==> config.mk <==
export PLATFORM = asap7
export DESIGN_NAME = otter_cu_fsm
export DESIGN_NICKNAME = d
export VERILOG_FILES = /design/src/rtl/otter_cu_fsm.sv
export SDC_FILE = /design/constraint.sdc
export NUM_CORES = 1
export LEC_CHECK = 0
export BUFFER_PORTS_ARGS = -buffer_cell BUFx4_ASAP7_75t_R
export CAP_MARGIN = 30
export CORE_MARGIN = 1
export CORE_UTILIZATION = 50
export CORNER = BC
export DETAILED_ROUTE_END_ITERATION = 16
export PLACE_DENSITY = 0.91
export SETUP_SLACK_MARGIN = 30.0
export SYNTH_ARGS = -nofsm -noshare
export SYNTH_HDL_FRONTEND = slang
export SYNTH_SLANG_ARGS = --single-unit
==> constraint.sdc <==
# times in ps, capacitances in fF
create_clock -name CLK -period 165 [get_ports CLK]
set_clock_uncertainty 10 [all_clocks]
set_input_delay 24.75 -clock CLK [delete_from_list [all_inputs] [get_ports CLK]]
set_output_delay 24.75 -clock CLK [all_outputs]
set_load 2 [all_outputs]
==> src/rtl/otter_cu_fsm.sv <==
// Multicycle control FSM for the OTTER core: fetch / execute / load writeback plus interrupt entry.
// Latency: non-load 2+MEM_WAIT cycles, load 3+2*MEM_WAIT cycles, taken interrupt +1 cycle.
// Backpressure: none; memory latency is a fixed MEM_WAIT stall, and the FSM never waits on a handshake.
//
// Ports:
//   CLK, RST_N           clock and asynchronous active-low reset
//   CU_OPCODE, FUNC3     fields of the instruction register
//   IRQ, IRQ_EN          level interrupt lines (edge-captured here) and global enable
//   PC_WRITE, REG_WRITE, MEM_RDEN1, MEM_RDEN2, MEM_WE2, CSR_WE   datapath enables
//   INT_TAKEN            interrupt entry, forces the decoder's PC_SOURCE to the trap vector
//   IRQ_ID, IRQ_ACK      lowest pending line index and one-hot acknowledge in the interrupt cycle
module otter_cu_fsm #(
  parameter int NUM_IRQ  = 4,
  parameter int MEM_WAIT = 1,
  localparam int ID_W    = (NUM_IRQ > 1) ? $clog2(NUM_IRQ) : 1
) (
  input  logic               CLK,
  input  logic               RST_N,
  input  logic [6:0]         CU_OPCODE,
  input  logic [2:0]         FUNC3,
  input  logic [NUM_IRQ-1:0] IRQ,
  input  logic               IRQ_EN,
  output logic               PC_WRITE,
  output logic               REG_WRITE,
  output logic               MEM_RDEN1,
  output logic               MEM_RDEN2,
  output logic               MEM_WE2,
  output logic               CSR_WE,
  output logic               INT_TAKEN,
  output logic [ID_W-1:0]    IRQ_ID,
  output logic [NUM_IRQ-1:0] IRQ_ACK
);

  localparam logic [1:0] ST_FETCH = 2'd0;
  localparam logic [1:0] ST_EXEC  = 2'd1;
  localparam logic [1:0] ST_WB    = 2'd2;
  localparam logic [1:0] ST_INTR  = 2'd3;

  localparam logic [2:0] WAIT_LAST = 3'(MEM_WAIT);

  localparam logic [6:0] OP_LOAD   = 7'b0000011;
  localparam logic [6:0] OP_STORE  = 7'b0100011;
  localparam logic [6:0] OP_BRANCH = 7'b1100011;
  localparam logic [6:0] OP_LUI    = 7'b0110111;
  localparam logic [6:0] OP_AUIPC  = 7'b0010111;
  localparam logic [6:0] OP_JAL    = 7'b1101111;
  localparam logic [6:0] OP_JALR   = 7'b1100111;
  localparam logic [6:0] OP_IMM    = 7'b0010011;
  localparam logic [6:0] OP_REG    = 7'b0110011;
  localparam logic [6:0] OP_SYSTEM = 7'b1110011;

  logic [1:0]         state;
  logic [1:0]         state_nxt;
  logic [2:0]         cnt;
  logic [2:0]         cnt_nxt;
  logic [NUM_IRQ-1:0] pending;
  logic [NUM_IRQ-1:0] irq_prev;
  logic [NUM_IRQ-1:0] irq_rise;
  logic               wait_done;
  logic               irq_go;
  logic               is_load;

  assign wait_done = (cnt == WAIT_LAST);
  assign irq_go    = (|pending) & IRQ_EN;
  assign is_load   = (CU_OPCODE == OP_LOAD);
  assign irq_rise  = IRQ & ~irq_prev;

  // Lowest set index wins: scan from the top so the last hit is the lowest.
  always_comb begin
    IRQ_ID = '0;
    for (int i = NUM_IRQ - 1; i >= 0; i--) begin
      if (pending[i]) IRQ_ID = ID_W'(i);
    end
  end

  // Output decode, purely combinational from state, counter, opcode and pending.
  always_comb begin
    PC_WRITE  = 1'b0;
    REG_WRITE = 1'b0;
    MEM_RDEN1 = 1'b0;
    MEM_RDEN2 = 1'b0;
    MEM_WE2   = 1'b0;
    CSR_WE    = 1'b0;
    INT_TAKEN = 1'b0;
    IRQ_ACK   = '0;
    case (state)
      ST_FETCH: MEM_RDEN1 = (cnt == 3'd0);
      ST_EXEC: begin
        case (CU_OPCODE)
          OP_LOAD:   MEM_RDEN2 = 1'b1;
          OP_STORE: begin
            MEM_WE2  = 1'b1;
            PC_WRITE = 1'b1;
          end
          OP_BRANCH: PC_WRITE = 1'b1;
          OP_LUI, OP_AUIPC, OP_JAL, OP_JALR, OP_IMM, OP_REG: begin
            PC_WRITE  = 1'b1;
            REG_WRITE = 1'b1;
          end
          OP_SYSTEM: begin
            PC_WRITE = 1'b1;
            // Only csrrw writes a GPR and a CSR; every other funct3 is treated as mret.
            if (FUNC3 == 3'b001) begin
              REG_WRITE = 1'b1;
              CSR_WE    = 1'b1;
            end
          end
          default:   PC_WRITE = 1'b1;
        endcase
      end
      ST_WB: begin
        PC_WRITE  = wait_done;
        REG_WRITE = wait_done;
      end
      ST_INTR: begin
        INT_TAKEN = 1'b1;
        PC_WRITE  = 1'b1;
        CSR_WE    = 1'b1;
        // Masked by pending so an empty pending vector can never ack line 0.
        IRQ_ACK   = pending & (NUM_IRQ'(1) << IRQ_ID);
      end
      default: ;
    endcase
  end

  // Next state; the counter defaults to zero so every state entry starts a fresh count.
  always_comb begin
    state_nxt = state;
    cnt_nxt   = 3'd0;
    case (state)
      ST_FETCH: begin
        if (wait_done) state_nxt = ST_EXEC;
        else           cnt_nxt   = cnt + 3'd1;
      end
      ST_EXEC: begin
        if (is_load)     state_nxt = ST_WB;
        else if (irq_go) state_nxt = ST_INTR;
        else             state_nxt = ST_FETCH;
      end
      ST_WB: begin
        if (!wait_done)  cnt_nxt   = cnt + 3'd1;
        else if (irq_go) state_nxt = ST_INTR;
        else             state_nxt = ST_FETCH;
      end
      default: state_nxt = ST_FETCH;
    endcase
  end

  always_ff @(posedge CLK or negedge RST_N) begin
    if (!RST_N) begin
      state    <= ST_FETCH;
      cnt      <= 3'd0;
      pending  <= '0;
      irq_prev <= '0;
    end else begin
      state    <= state_nxt;
      cnt      <= cnt_nxt;
      irq_prev <= IRQ;
      // A new rising edge on the line being acked survives the ack.
      pending  <= (pending & ~IRQ_ACK) | irq_rise;
    end
  end

endmodule

==> asap7_excerpts/config.mk <==
# From asap7/config.mk (excerpt)
# The design's config.mk overrides what is set with ?=.
export DONT_USE_CELLS          = *x1p*_ASAP7* *xp*_ASAP7*
export DONT_USE_CELLS          += SDF* ICG*
export IO_PLACER_H             ?= M4
export IO_PLACER_V             ?= M5
export PLACE_DENSITY ?= 0.60
export MIN_ROUTING_LAYER       ?= M2
export MIN_CLK_ROUTING_LAYER   ?= M4
export MAX_ROUTING_LAYER       ?= M7
==> asap7_excerpts/tech.lef <==
# From asap7/lef/asap7_tech_1x_201209.lef (excerpt)
LAYER M2
  TYPE ROUTING ;
  DIRECTION HORIZONTAL ;
  WIDTH 0.018 ;
  PITCH 0.045 0.036 ;
END M2
LAYER M3
  TYPE ROUTING ;
  DIRECTION VERTICAL ;
  PITCH 0.036 ;
  WIDTH 0.018 ;
END M3
LAYER M4
  TYPE ROUTING ;
  DIRECTION HORIZONTAL ;
  PITCH 0.048 ;
  WIDTH 0.024 ;
END M4
LAYER M5
  TYPE ROUTING ;
  DIRECTION VERTICAL ;
  PITCH 0.048 ;
  WIDTH 0.024 ;
END M5
LAYER M6
  TYPE ROUTING ;
  DIRECTION HORIZONTAL ;
  PITCH 0.064 ;
  WIDTH 0.032 ;
END M6
LAYER M7
  TYPE ROUTING ;
  DIRECTION VERTICAL ;
  PITCH 0.064 ;
  WIDTH 0.032 ;
  TYPE ROUTING ;
  DIRECTION VERTICAL ;
END M7
# From asap7/lef/asap7sc7p5t_28_R_1x_220121a.lef (excerpt)
SITE asap7sc7p5t
  CLASS CORE ;
  SIZE 0.054 BY 0.270 ;
END asap7sc7p5t
==> asap7_excerpts/setRC.tcl <==
# From asap7/setRC.tcl (excerpt)
# kohm/um and fF/um, for estimates until the routed wires are extracted.
set_layer_rc -layer M2 -resistance 4.62311E-02 -capacitance 1.84542E-01
set_layer_rc -layer M3 -resistance 3.63251E-02 -capacitance 1.53955E-01
set_layer_rc -layer M4 -resistance 2.03083E-02 -capacitance 1.89434E-01
set_layer_rc -layer M5 -resistance 1.93005E-02 -capacitance 1.71593E-01
set_layer_rc -layer M6 -resistance 1.18619E-02 -capacitance 1.76146E-01
set_layer_rc -layer M7 -resistance 1.25311E-02 -capacitance 1.47030E-01
set_wire_rc -signal -resistance 3.23151E-02 -capacitance 1.73323E-01
set_wire_rc -clock -resistance 5.13971E-02 -capacitance 1.44549E-01
==> asap7_excerpts/cells.lib <==
/* Excerpt of the cell library that the flow read, with its values unchanged. Cells: for some kinds
   of gate, the type with the most total area after synthesis of the first run. Some cells of the
   worst setup path after synthesis of the first run are included. Some of that path's arcs have
   their delay table, in full. Units and nominal conditions, the same in each file, are given once.
   Other cells, attributes and tables are omitted. */
/* asap7/lib/NLDM/asap7sc7p5t_AO_RVT_FF_nldm_211120.lib.gz */
library (asap7sc7p5t_AO_RVT_FF_nldm_211120) {
  delay_model : table_lookup;
  capacitive_load_unit (1,ff);
  leakage_power_unit : "1pW";
  time_unit : "1ps";
  voltage_unit : "1V";
  input_threshold_pct_fall : 50;
  input_threshold_pct_rise : 50;
  nom_temperature : 0;
  nom_voltage : 0.77;
  output_threshold_pct_fall : 50;
  output_threshold_pct_rise : 50;
  slew_lower_threshold_pct_fall : 10;
  slew_lower_threshold_pct_rise : 10;
  slew_upper_threshold_pct_fall : 90;
  slew_upper_threshold_pct_rise : 90;
  operating_conditions (PVT_0P77V_0C) {
    process : 1;
    temperature : 0;
    voltage : 0.77;
  }
  cell (AO21x1_ASAP7_75t_R) {
    area : 0.08748;
    leakage_power () {
      value : 82.0151;
    }
    pin (Y) {
      direction : output;
      function : "(A1 * A2) + (B)";
    }
    pin (A1) {
      direction : input;
      capacitance : 0.620008;
      rise_capacitance : 0.620008;
      fall_capacitance : 0.611597;
    }
    pin (A2) {
      direction : input;
      capacitance : 0.634173;
      rise_capacitance : 0.634173;
      fall_capacitance : 0.634001;
    }
    pin (B) {
      direction : input;
      capacitance : 0.634463;
      rise_capacitance : 0.626818;
      fall_capacitance : 0.634463;
    }
  }
}
/* asap7/lib/NLDM/asap7sc7p5t_INVBUF_RVT_FF_nldm_220122.lib.gz */
library (asap7sc7p5t_INVBUF_RVT_FF_nldm_211120) {
  cell (INVx1_ASAP7_75t_R) {
    area : 0.04374;
    leakage_power () {
      value : 32.6162;
    }
    pin (Y) {
      direction : output;
      function : "!A";
    }
    pin (A) {
      direction : input;
      capacitance : 0.683716;
      rise_capacitance : 0.683678;
      fall_capacitance : 0.683716;
    }
  }
}
/* asap7/lib/NLDM/asap7sc7p5t_OA_RVT_FF_nldm_211120.lib.gz */
library (asap7sc7p5t_OA_RVT_FF_nldm_211120) {
  cell (OAI21x1_ASAP7_75t_R) {
    area : 0.11664;
    leakage_power () {
      value : 91.5746;
    }
    pin (Y) {
      direction : output;
      function : "(!A1 * !A2) + (!B)";
    }
    pin (A1) {
      direction : input;
      capacitance : 1.23921;
      rise_capacitance : 1.23921;
      fall_capacitance : 1.22492;
    }
    pin (A2) {
      direction : input;
      capacitance : 1.07892;
      rise_capacitance : 1.07761;
      fall_capacitance : 1.07892;
    }
    pin (B) {
      direction : input;
      capacitance : 1.37889;
      rise_capacitance : 1.37827;
      fall_capacitance : 1.37889;
    }
  }
}
/* asap7/lib/NLDM/asap7sc7p5t_SIMPLE_RVT_FF_nldm_211120.lib.gz */
library (asap7sc7p5t_SIMPLE_RVT_FF_nldm_250407) {
  lu_table_template (delay_template_7x7) {
    variable_1 : input_net_transition;
    variable_2 : total_output_net_capacitance;
  }
  cell (NAND2x1_ASAP7_75t_R) {
    area : 0.08748;
    pin (Y) {
      direction : output;
      function : "(!A) + (!B)";
      timing () {
        related_pin : "A";
        timing_sense : negative_unate;
        timing_type : combinational;
        cell_fall (delay_template_7x7) {
          index_1 ("5, 10, 20, 40, 80, 160, 320");
          index_2 ("0.72, 1.44, 2.88, 5.76, 11.52, 23.04, 46.08");
          values ( \
            "5.66927, 7.16922, 10.1039, 15.9125, 27.5107, 50.6501, 96.9405", \
            "6.52672, 8.19198, 11.166, 17.006, 28.6087, 51.7564, 98.1068", \
            "7.63134, 9.55224, 12.9468, 19.0134, 30.6546, 53.8143, 100.117", \
            "8.94421, 11.3913, 15.4823, 22.4075, 34.6387, 57.8623, 104.193", \
            "9.953, 13.2663, 18.6856, 27.2252, 41.2865, 65.868, 112.31", \
            "9.6086, 14.2916, 21.6946, 33.1222, 50.7565, 79.1378, 128.274", \
            "6.20106, 12.6839, 22.9249, 38.5928, 61.92, 97.5273, 154.559" \
          );
        }
      }
    }
    pin (A) {
      direction : input;
      capacitance : 1.07898;
      rise_capacitance : 1.07898;
      fall_capacitance : 1.04531;
    }
    pin (B) {
      direction : input;
      capacitance : 1.08055;
      rise_capacitance : 1.07894;
      fall_capacitance : 1.08055;
    }
  }
  cell (NOR2x1_ASAP7_75t_R) {
    area : 0.08748;
    cell_leakage_power : 45.8729;
    leakage_power () {
      value : 45.8729;
    }
    pin (Y) {
      direction : output;
      function : "(!A * !B)";
    }
    pin (A) {
      direction : input;
      capacitance : 1.08944;
      rise_capacitance : 1.05275;
      fall_capacitance : 1.08944;
    }
    pin (B) {
      direction : input;
      capacitance : 1.10419;
      rise_capacitance : 1.10419;
      fall_capacitance : 1.10223;
    }
  }
  cell (OR5x1_ASAP7_75t_R) {
    area : 0.11664;
    pin (Y) {
      direction : output;
      function : "(A) + (B) + (C) + (D) + (E)";
      timing () {
        related_pin : "E";
        timing_sense : positive_unate;
        timing_type : combinational;
        cell_fall (delay_template_7x7) {
          index_1 ("5, 10, 20, 40, 80, 160, 320");
          index_2 ("0.72, 1.44, 2.88, 5.76, 11.52, 23.04, 46.08");
          values ( \
            "31.5083, 34.6834, 39.835, 48.3359, 63.0679, 90.3514, 143.77", \
            "32.3439, 35.5111, 40.6736, 49.1681, 63.9006, 91.1815, 144.6", \
            "33.7983, 36.968, 42.1233, 50.6051, 65.3382, 92.6386, 146.06", \
            "36.176, 39.3605, 44.5211, 53.0345, 67.7755, 95.0875, 148.482", \
            "39.1863, 42.4702, 47.7857, 56.4203, 71.3412, 98.781, 152.188", \
            "43.464, 46.8916, 52.3713, 61.2829, 76.4368, 104.05, 157.606", \
            "50.9656, 54.6716, 60.5459, 69.905, 85.5438, 113.487, 167.243" \
          );
        }
      }
    }
    pin (A) {
      direction : input;
      capacitance : 0.56734;
      rise_capacitance : 0.56734;
      fall_capacitance : 0.565436;
    }
    pin (B) {
      direction : input;
      capacitance : 0.522478;
      rise_capacitance : 0.511084;
      fall_capacitance : 0.522478;
    }
    pin (C) {
      direction : input;
      capacitance : 0.520474;
      rise_capacitance : 0.508527;
      fall_capacitance : 0.520474;
    }
    pin (D) {
      direction : input;
      capacitance : 0.52088;
      rise_capacitance : 0.508005;
      fall_capacitance : 0.52088;
    }
    pin (E) {
      direction : input;
      capacitance : 0.561649;
      rise_capacitance : 0.547954;
      fall_capacitance : 0.561649;
    }
  }
}
/* asap7/lib/NLDM/asap7sc7p5t_SEQ_RVT_FF_nldm_220123.lib */
library (asap7sc7p5t_SEQ_RVT_FF_nldm_220123) {
  cell (DFFASRHQNx1_ASAP7_75t_R) {
    area : 0.37908;
    leakage_power () {
      value : 190.671;
    }
    pin (QN) {
      direction : output;
      function : "IQN";
    }
    pin (CLK) {
      direction : input;
      capacitance : 0.503152;
      rise_capacitance : 0.503152;
      fall_capacitance : 0.502958;
    }
    pin (D) {
      direction : input;
      capacitance : 0.623429;
      rise_capacitance : 0.623429;
      fall_capacitance : 0.620511;
    }
    pin (RESETN) {
      direction : input;
      capacitance : 0.802909;
      rise_capacitance : 0.802909;
      fall_capacitance : 0.800303;
    }
    pin (SETN) {
      direction : input;
      capacitance : 1.16446;
      rise_capacitance : 1.16211;
      fall_capacitance : 1.16446;
    }
    ff (IQN,IQNN) {
      clear : "!SETN";
      clocked_on : "CLK";
      next_state : "!D";
      preset : "!RESETN";
    }
  }
}
Use of the excerpt's cells after synthesis of the first run --
Instances and area:
- DFFASRHQNx1 | count 13, total area 4.928 um^2
- OAI21x1 | count 6, total area 0.700 um^2
- INVx1 | count 13, total area 0.569 um^2
- AO21x1 | count 6, total area 0.525 um^2
- NOR2x1 | count 6, total area 0.525 um^2
- NAND2x1 | count 5, total area 0.437 um^2
- OR5x1 | count 2, total area 0.233 um^2
- other types (15) | count 32, total area 3.135 um^2
- all cells | count 83, total area 11.052 um^2

Slew, load and delay along the worst setup path after synthesis of the first run --
OpenSTA, ideal clock, no wires.
Launch: path kind input-to-output, arrival at the input port 24.8 ps
Arc by arc:
- NAND2x1 | timing arc A to Y, edge in and out rise to fall, input slew 0.0 ps, output load 1.21 fF, arc delay 5.7 ps, arrival at the output 30.5 ps
- OR5x1 | timing arc E to Y, edge in and out fall to fall, input slew 7.6 ps, output load 0.63 fF, arc delay 31.5 ps, arrival at the output 62.0 ps
- OR4x2 | timing arc D to Y, edge in and out fall to fall, input slew 10.8 ps, output load 1.70 fF, arc delay 33.1 ps, arrival at the output 95.1 ps
- AO21x1 | timing arc A1 to Y, edge in and out fall to fall, input slew 12.7 ps, output load 1.08 fF, arc delay 17.6 ps, arrival at the output 112.8 ps
- OAI21x1 | timing arc A2 to Y, edge in and out fall to rise, input slew 9.1 ps, output load 2.00 fF, arc delay 11.9 ps, arrival at the output 124.7 ps
End of the path: arrival 124.7 ps, data required time 130.2 ps, setup slack 5.6 ps

==> reports/results.ini, run 1 <==
[cells_and_area]
layout-drive-gt1-share_pct = 56.9
syn_to_final_growth_pct = 85.6
antenna_cells = 0
fin_util_pct = 96.2
nNetsFinal = 185

[worst_setup_path]
critPathKind = reg -> out
end_kind = output port
crit_fanout = 4
path_buf_inv = 2
cpPeakStageDelay_ps = 54
path_cells = BUFx3 -> OR3x1 -> NOR2x1 -> BUFx4f
slowest_stage = DFFASRHQNx1
worstPathArrival_ps = 164
critical_path_required_ps = 130
path_delay_family = flip-flops
start_kind = register

[logic_synthesis]
postSynthAreaPerCell_um2 = 0.133
yosys_warnings = 1
yosysTopAreaCell = DFFASRHQNx1
synthArstFlopShare_pct = 100
yosysSeqAreaShare_pct = 44.6
synth-seq-cells = 13
synth_area_leaders = DFFASRHQNx1, OAI21x1, INVx1
netlist_area_um2 = 11.1
synth_top_cells_by_count = DFFASRHQNx1, INVx1
synth.distinct_cells = 22
syn-instance-count = 83
synth_flop_cell = DFFASRHQNx1
yosys.area.top_type_share_pct = 44.6

[route]
wire_per_inst_um = 2.19
drtIter0Drc = 49
vias_per_cell = 6.10
drc = 0
num_vias = 1227
dr.pass1.iters = 3
antenna_left = 0
totalWireLength_um = 440

[placement]
place_ws_ps = -22.4
dpl.hpwl_um = 213
io_buffers = 29
gp_congestion = 0.483

[timing]
period_needed_ps = 198
rsz0062_at_grt = true
drv_slew = 0
fin_ws_ps = -33.3
finalHoldViolations = 0
clock.fmax_mhz = 5040
setup_viol = 18
period_share_pct = 120
slew_headroom_pct = 86.7
fin_setup_tns_ps = -361
tightest_slew_ps = 42.7

[floorplanning]
fp.dieArea_um2 = 44.9
num_io_pins = 30
row_count = 17
die_width_um = 6.70
die_y_um = 6.70
coreArea_um2 = 21.3
initial_utilization_pct = 51.8

[clock_tree]
clockBufferDepth = 2
cts-root-buf = BUFx2
clock_sinks = 13
clk_pin_slew_ps = 19
clock_latency_ps = 32
cts_tree = built
cts_made_buffers = 3
h-tree-depth = 1

[status]
violations = negative setup slack
outcome = finished with violations

[power]
peakVddDrop_v = 0.0152
clockPowerShare_pct = 10.4
p_sw_share_pct = 39.4
p_sw_uw = 284
combPwrFrac_pct = 67.0
seqPwrFrac_pct = 22.5
intPower_uw = 437
p_leak_nw = 13.5
power.density_mw_per_mm2 = 35200

[min_path]
hp-class = in -> reg

[grt]
grt-ovfl-total = 0
grt_use_total_pct = 11.1
grt_max_degree = 14
grt_pass1_wl_um = 579
grt_pass1_vias = 1199

[job]
maxCapViolCount = 0

[state kept, by name (all words and copies together), names as in the netlist]
signal    count
cnt           3
irq_prev      4
pending       4
state         2
[worst register-to-register path, stage delays in order, from the launching register on]
cell	delay [ps]
DFFASRHQNx1	54
BUFx3	23
BUFx6f	14
BUFx6f	11
OA21x2	17
OAI21x1	10
INVx1	13
NOR2x1	11
OAI21x1	10
[cell families (layout without fill, tap and decap cells)]
| logic type | after synthesis | after routing | share of synthesized area [%] |
|---|---|---|---|
| other | 1 | 13 | 0.396 |
| and+or+nand+nor | 32 | 32 | 27.8 |
| AOI/OAI and AO/OA | 20 | 20 | 19.3 |
| buffers and inverters | 17 | 89 | 7.92 |
| DFF | 13 | 13 | 44.6 |
[routing by layer]
metal	GRT usage, %	wire (µm)
M2	18.3	119
M3	26.3	234
M4	3.40	53
M5	5.87	33
M6	0	0
M7	0	0
[timing repair]
action	in CTS	in global routing
endpoints found under the hold margin	17	0
gates cloned	1	0
setup buffers	13	4
hold buffers	10	0
pin swaps	17	9
gates resized for setup	36	6
setup endpoints to repair	19	21
[cell usage in the layout (no fill, tap or decap), types with 4 or more instances in the layout]
cell type     n
BUFx6f       11
INVx2         4
INVx1         8
AO21x1        6
OR3x1         6
DFFASRHQNx1  13
BUFx2        15
TIEHIx1      13
NOR2x1        4
OAI21x1       6
BUFx4f       15
BUFx4        10
BUFx3        24
[cell type report]
class / instances / area [µm²]
fill: 34 / 0.802
inverter: 13 / 0.685
clock buffer: 4 / 0.292
multi-input combinational: 52 / 5.51
tap: 34 / 0.991
timing repair buffer: 72 / 7.54
tie: 13 / 0.569
sequential: 13 / 4.93
[metrics by stage]
stage | instances | hold slack, ps | instance area (µm²) | power, mW
final | 201 | 10.1 | 20.5 | 0.721
after global routing | 201 | 9.30 | 20.5 | 0.736
after CTS | 197 | 11.5 | 19.9 | 0.673
after detailed placement | 169 | 21.6 | 16.8 | 0.493
after global placement | 169 | 21.5 | 16.8 | 0.487
after floorplan | 95 | -2.15 | 11.9 | 0.365
[worst paths after layout]
check	from	end	slack, ps	cells past startpoint
worst min register to register	irq_prev[0]$_DFF_PN0_	pending[0]$_DFF_PN0_	35	1
worst max register to register	state[1]$_DFFE_PN0P_	state[1]$_DFFE_PN0P_	-19	8
worst max-delay path	state[1]$_DFFE_PN0P_	IRQ_ACK[2]	-33	4
min in group asynchronous	RST_N	state[1]$_DFFE_PN0P_	12	3
worst min-delay path	IRQ[3]	irq_prev[3]$_DFF_PN0_	10	3
max in group asynchronous	RST_N	pending[2]$_DFF_PN0_	123	3
[power by group through the flow]
stage          Combinational [mW]  Sequential [mW]  Clock (mW)
6_report                    0.484            0.163      0.0754
5_1_grt                     0.494            0.163      0.0784
4_1_cts                     0.443            0.159      0.0706
3_5_place_dp                0.333            0.160           0
3_3_place_gp                0.328            0.159           0
2_1_floorplan               0.211            0.154           0
Power figures use the tool's default switching activity.
==> run 2, diff against run 1 <==
==> constraint.sdc (replaced) <==
# times in ps, capacitances in fF
create_clock -name CLK -period 165 [get_ports CLK]
set_clock_uncertainty 10 [all_clocks]
set_input_delay 16.5 -clock CLK [delete_from_list [all_inputs] [get_ports CLK]]
set_output_delay 16.5 -clock CLK [all_outputs]
set_load 2 [all_outputs]
==> reports/results.ini, run 2 (same netlist as run 1, synthesis figures left out) <==
[power]
power.density_mw_per_mm2 = 35600  ; was 35,200 mW/mm²
peakVddDrop_v = 0.0136  ; was 0.0152 V
p_leak_nw = 12.2  ; was 13.5 nW

[cells_and_area]
fillers = 70  ; was 34
final_cell_area_um2 = 19.6  ; was 20.5 µm²
syn_to_final_growth_pct = 77.3  ; was 85.6%
layout-drive-gt1-share_pct = 55.2  ; was 56.9%
final_common_cell = BUFx3  ; unchanged
antenna_cells = 0  ; unchanged
top_regs = irq_prev (4), pending (4), cnt (3)  ; unchanged
layout_common_cells = BUFx3, BUFx4, BUFx2  ; was BUFx3, BUFx2, BUFx4f
nNetsFinal = 181  ; was 185
fin_util_pct = 91.9  ; was 96.2%

[worst_setup_path]
worstPathArrival_ps = 157  ; was 164 ps
cpPeakStageDelay_ps = 50  ; was 54 ps
end_kind = output port  ; unchanged
reg2reg_slack_ps = 4  ; was -19 ps
crit_fanout = 6  ; was 4
critPathKind = reg -> out  ; unchanged
path_cells = BUFx3 -> AND2x4 -> AND4x1 -> BUFx4f  ; was BUFx3 -> OR3x1 -> NOR2x1 -> BUFx4f
path_delay_family = flip-flops  ; unchanged
start_kind = register  ; unchanged
crit_start = state[0]$_DFFE_PN0P_  ; was state[1]$_DFFE_PN0P_
path_buf_inv = 2  ; unchanged
slowest_stage = DFFASRHQNx1  ; unchanged
r2r_cells = 5  ; was 8
critical_path_required_ps = 139  ; was 130 ps
timing.rr.start = state[0]$_DFFE_PN0P_  ; was state[1]$_DFFE_PN0P_
r2r-end = pending[3]$_DFF_PN0_  ; was state[1]$_DFFE_PN0P_

[floorplanning]
coreArea_um2 = 21.3  ; unchanged
row_count = 17  ; unchanged
die_y_um = 6.70  ; unchanged
initial_utilization_pct = 51.8  ; unchanged
num_io_pins = 30  ; unchanged
fp.dieArea_um2 = 44.9  ; unchanged
die_width_um = 6.70  ; unchanged

[grt]
grt-ovfl-total = 0  ; unchanged
grt_max_degree = 14  ; unchanged
grt_use_total_pct = 8.44  ; was 11.1%
grt_pass1_vias = 1092  ; was 1,199
grt_pass1_wl_um = 462  ; was 579 µm

[clock_tree]
cts_made_buffers = 3  ; unchanged
clock_latency_ps = 31  ; was 32 ps
clk_pin_slew_ps = 18  ; was 19 ps
h-tree-depth = 1  ; unchanged
cts-root-buf = BUFx2  ; unchanged
cts_tree = built  ; unchanged
clockBufferDepth = 2  ; unchanged
clock_sinks = 13  ; unchanged

[min_path]
min-delay-start = IRQ[2]  ; was IRQ[3]
hold_path_depth = 3  ; unchanged
hp-class = in -> reg  ; unchanged
min_delay_worst_endpoint = irq_prev[2]$_DFF_PN0_  ; was irq_prev[3]$_DFF_PN0_

[route]
m3_wirelength_um = 194  ; was 234 µm
dr.pass1.iters = 3  ; unchanged
drc = 0  ; unchanged
antenna_left = 0  ; unchanged
num_vias = 1150  ; was 1,227
wire_per_inst_um = 1.74  ; was 2.19 µm
m2Wirelength_um = 95  ; was 119 µm
wl_m4_um = 43  ; was 53 µm
drtIter0Drc = 16  ; was 49
vias_per_cell = 5.84  ; was 6.10
totalWireLength_um = 342  ; was 440 µm

[timing]
setup_viol = 11  ; was 18
finalHoldViolations = 0  ; unchanged
period_needed_ps = 183  ; was 198 ps
tightest_slew_ps = 46.3  ; was 42.7 ps
slew_headroom_pct = 85.5  ; was 86.7%
drv_slew = 0  ; unchanged
fin_setup_tns_ps = -130  ; was -361 ps
clock.fmax_mhz = 5460  ; was 5040 MHz
fin_ws_ps = -18.1  ; was -33.3 ps
rsz0062_at_grt = true  ; unchanged
period_share_pct = 111  ; was 120%

[placement]
gp_congestion = 0.488  ; was 0.483
dpl.hpwl_um = 201  ; was 213 µm
io_buffers = 29  ; unchanged
placed_area_um2 = 16.3  ; was 16.8 µm²

[status]
outcome = finished with violations  ; unchanged
violations = negative setup slack  ; unchanged

[job]
maxCapViolCount = 0  ; unchanged

[run 2: cell types whose count changed in the layout (fill, tap and decap cells not counted), moves of 2 or more]
cell    change
BUFx6f      -5
BUFx3       +2
BUFx4       +6
BUFx4f      -5
[run 2: per-stage QoR]
stage          instances  worst slack, ps  hold slack (ps)  total power [mW]
5_1_grt              197            -21.4             1.72             0.714
2_1_floorplan         95             18.0            -10.4             0.350
3_3_place_gp         165            -5.33             13.3             0.468
3_5_place_dp         165            -6.53             13.3             0.472
6_report             197            -18.1             2.72             0.698
4_1_cts              189            -18.0             1.94             0.621
[run 2: worst reg2reg max path: cells and delay by family, from the launching register on]
kind / cells / stage delay (ps)
buffers and inverters: 2 / 40
flip-flops: 1 / 51
AO/OA/AOI/OAI: 2 / 33
AND/OR/NAND/NOR: 1 / 26
[run 2: worst max path at each step]
stage | depth (start not counted) | endpoint | slack (ps)
floorplan | 5 | state[0]$_DFFE_PN0P_ | 18
global placement | 7 | REG_WRITE | -5
detailed placement | 7 | REG_WRITE | -7
CTS | 4 | IRQ_ACK[2] | -18
global route | 4 | IRQ_ACK[2] | -21
finish | 4 | MEM_RDEN1 | -18
[run 2: area by class of cell]
class | count | area (µm²) | share of cell area (%)
repair buffers | 68 | 6.68 | 34.1
multi-input cells | 52 | 5.51 | 28.1
flip-flops and latches | 13 | 4.93 | 25.1
well taps | 34 | 0.991 | 5.06
inverters | 13 | 0.627 | 3.20
tie cells | 13 | 0.569 | 2.90
clock buffers | 4 | 0.292 | 1.49
[run 2: repair_timing]
item | 4_1_cts | 5_1_grt
endpoints found under the setup margin | 16 | 19
hold endpoints to repair | 21 | 0
hold buffers | 10 | 0
pin swaps | 17 | 10
resized for setup | 20 | 7
setup buffers | 10 | 8
[run 2: power by group]
group	switching, mW	internal (mW)
sequential	0.0230	0.134
combinational	0.206	0.262
clock	0.0411	0.0323
[run 2: layer usage]
layer  share of wire (%)  global-route usage (%)  vias up
M5                   2.6                    3.58        0
M1                     -                       -      428
M3                    57                    19.0       92
M4                    13                    3.79       11
M7                     0                       0        -
M6                     0                       0        0
M2                    28                    14.8      619
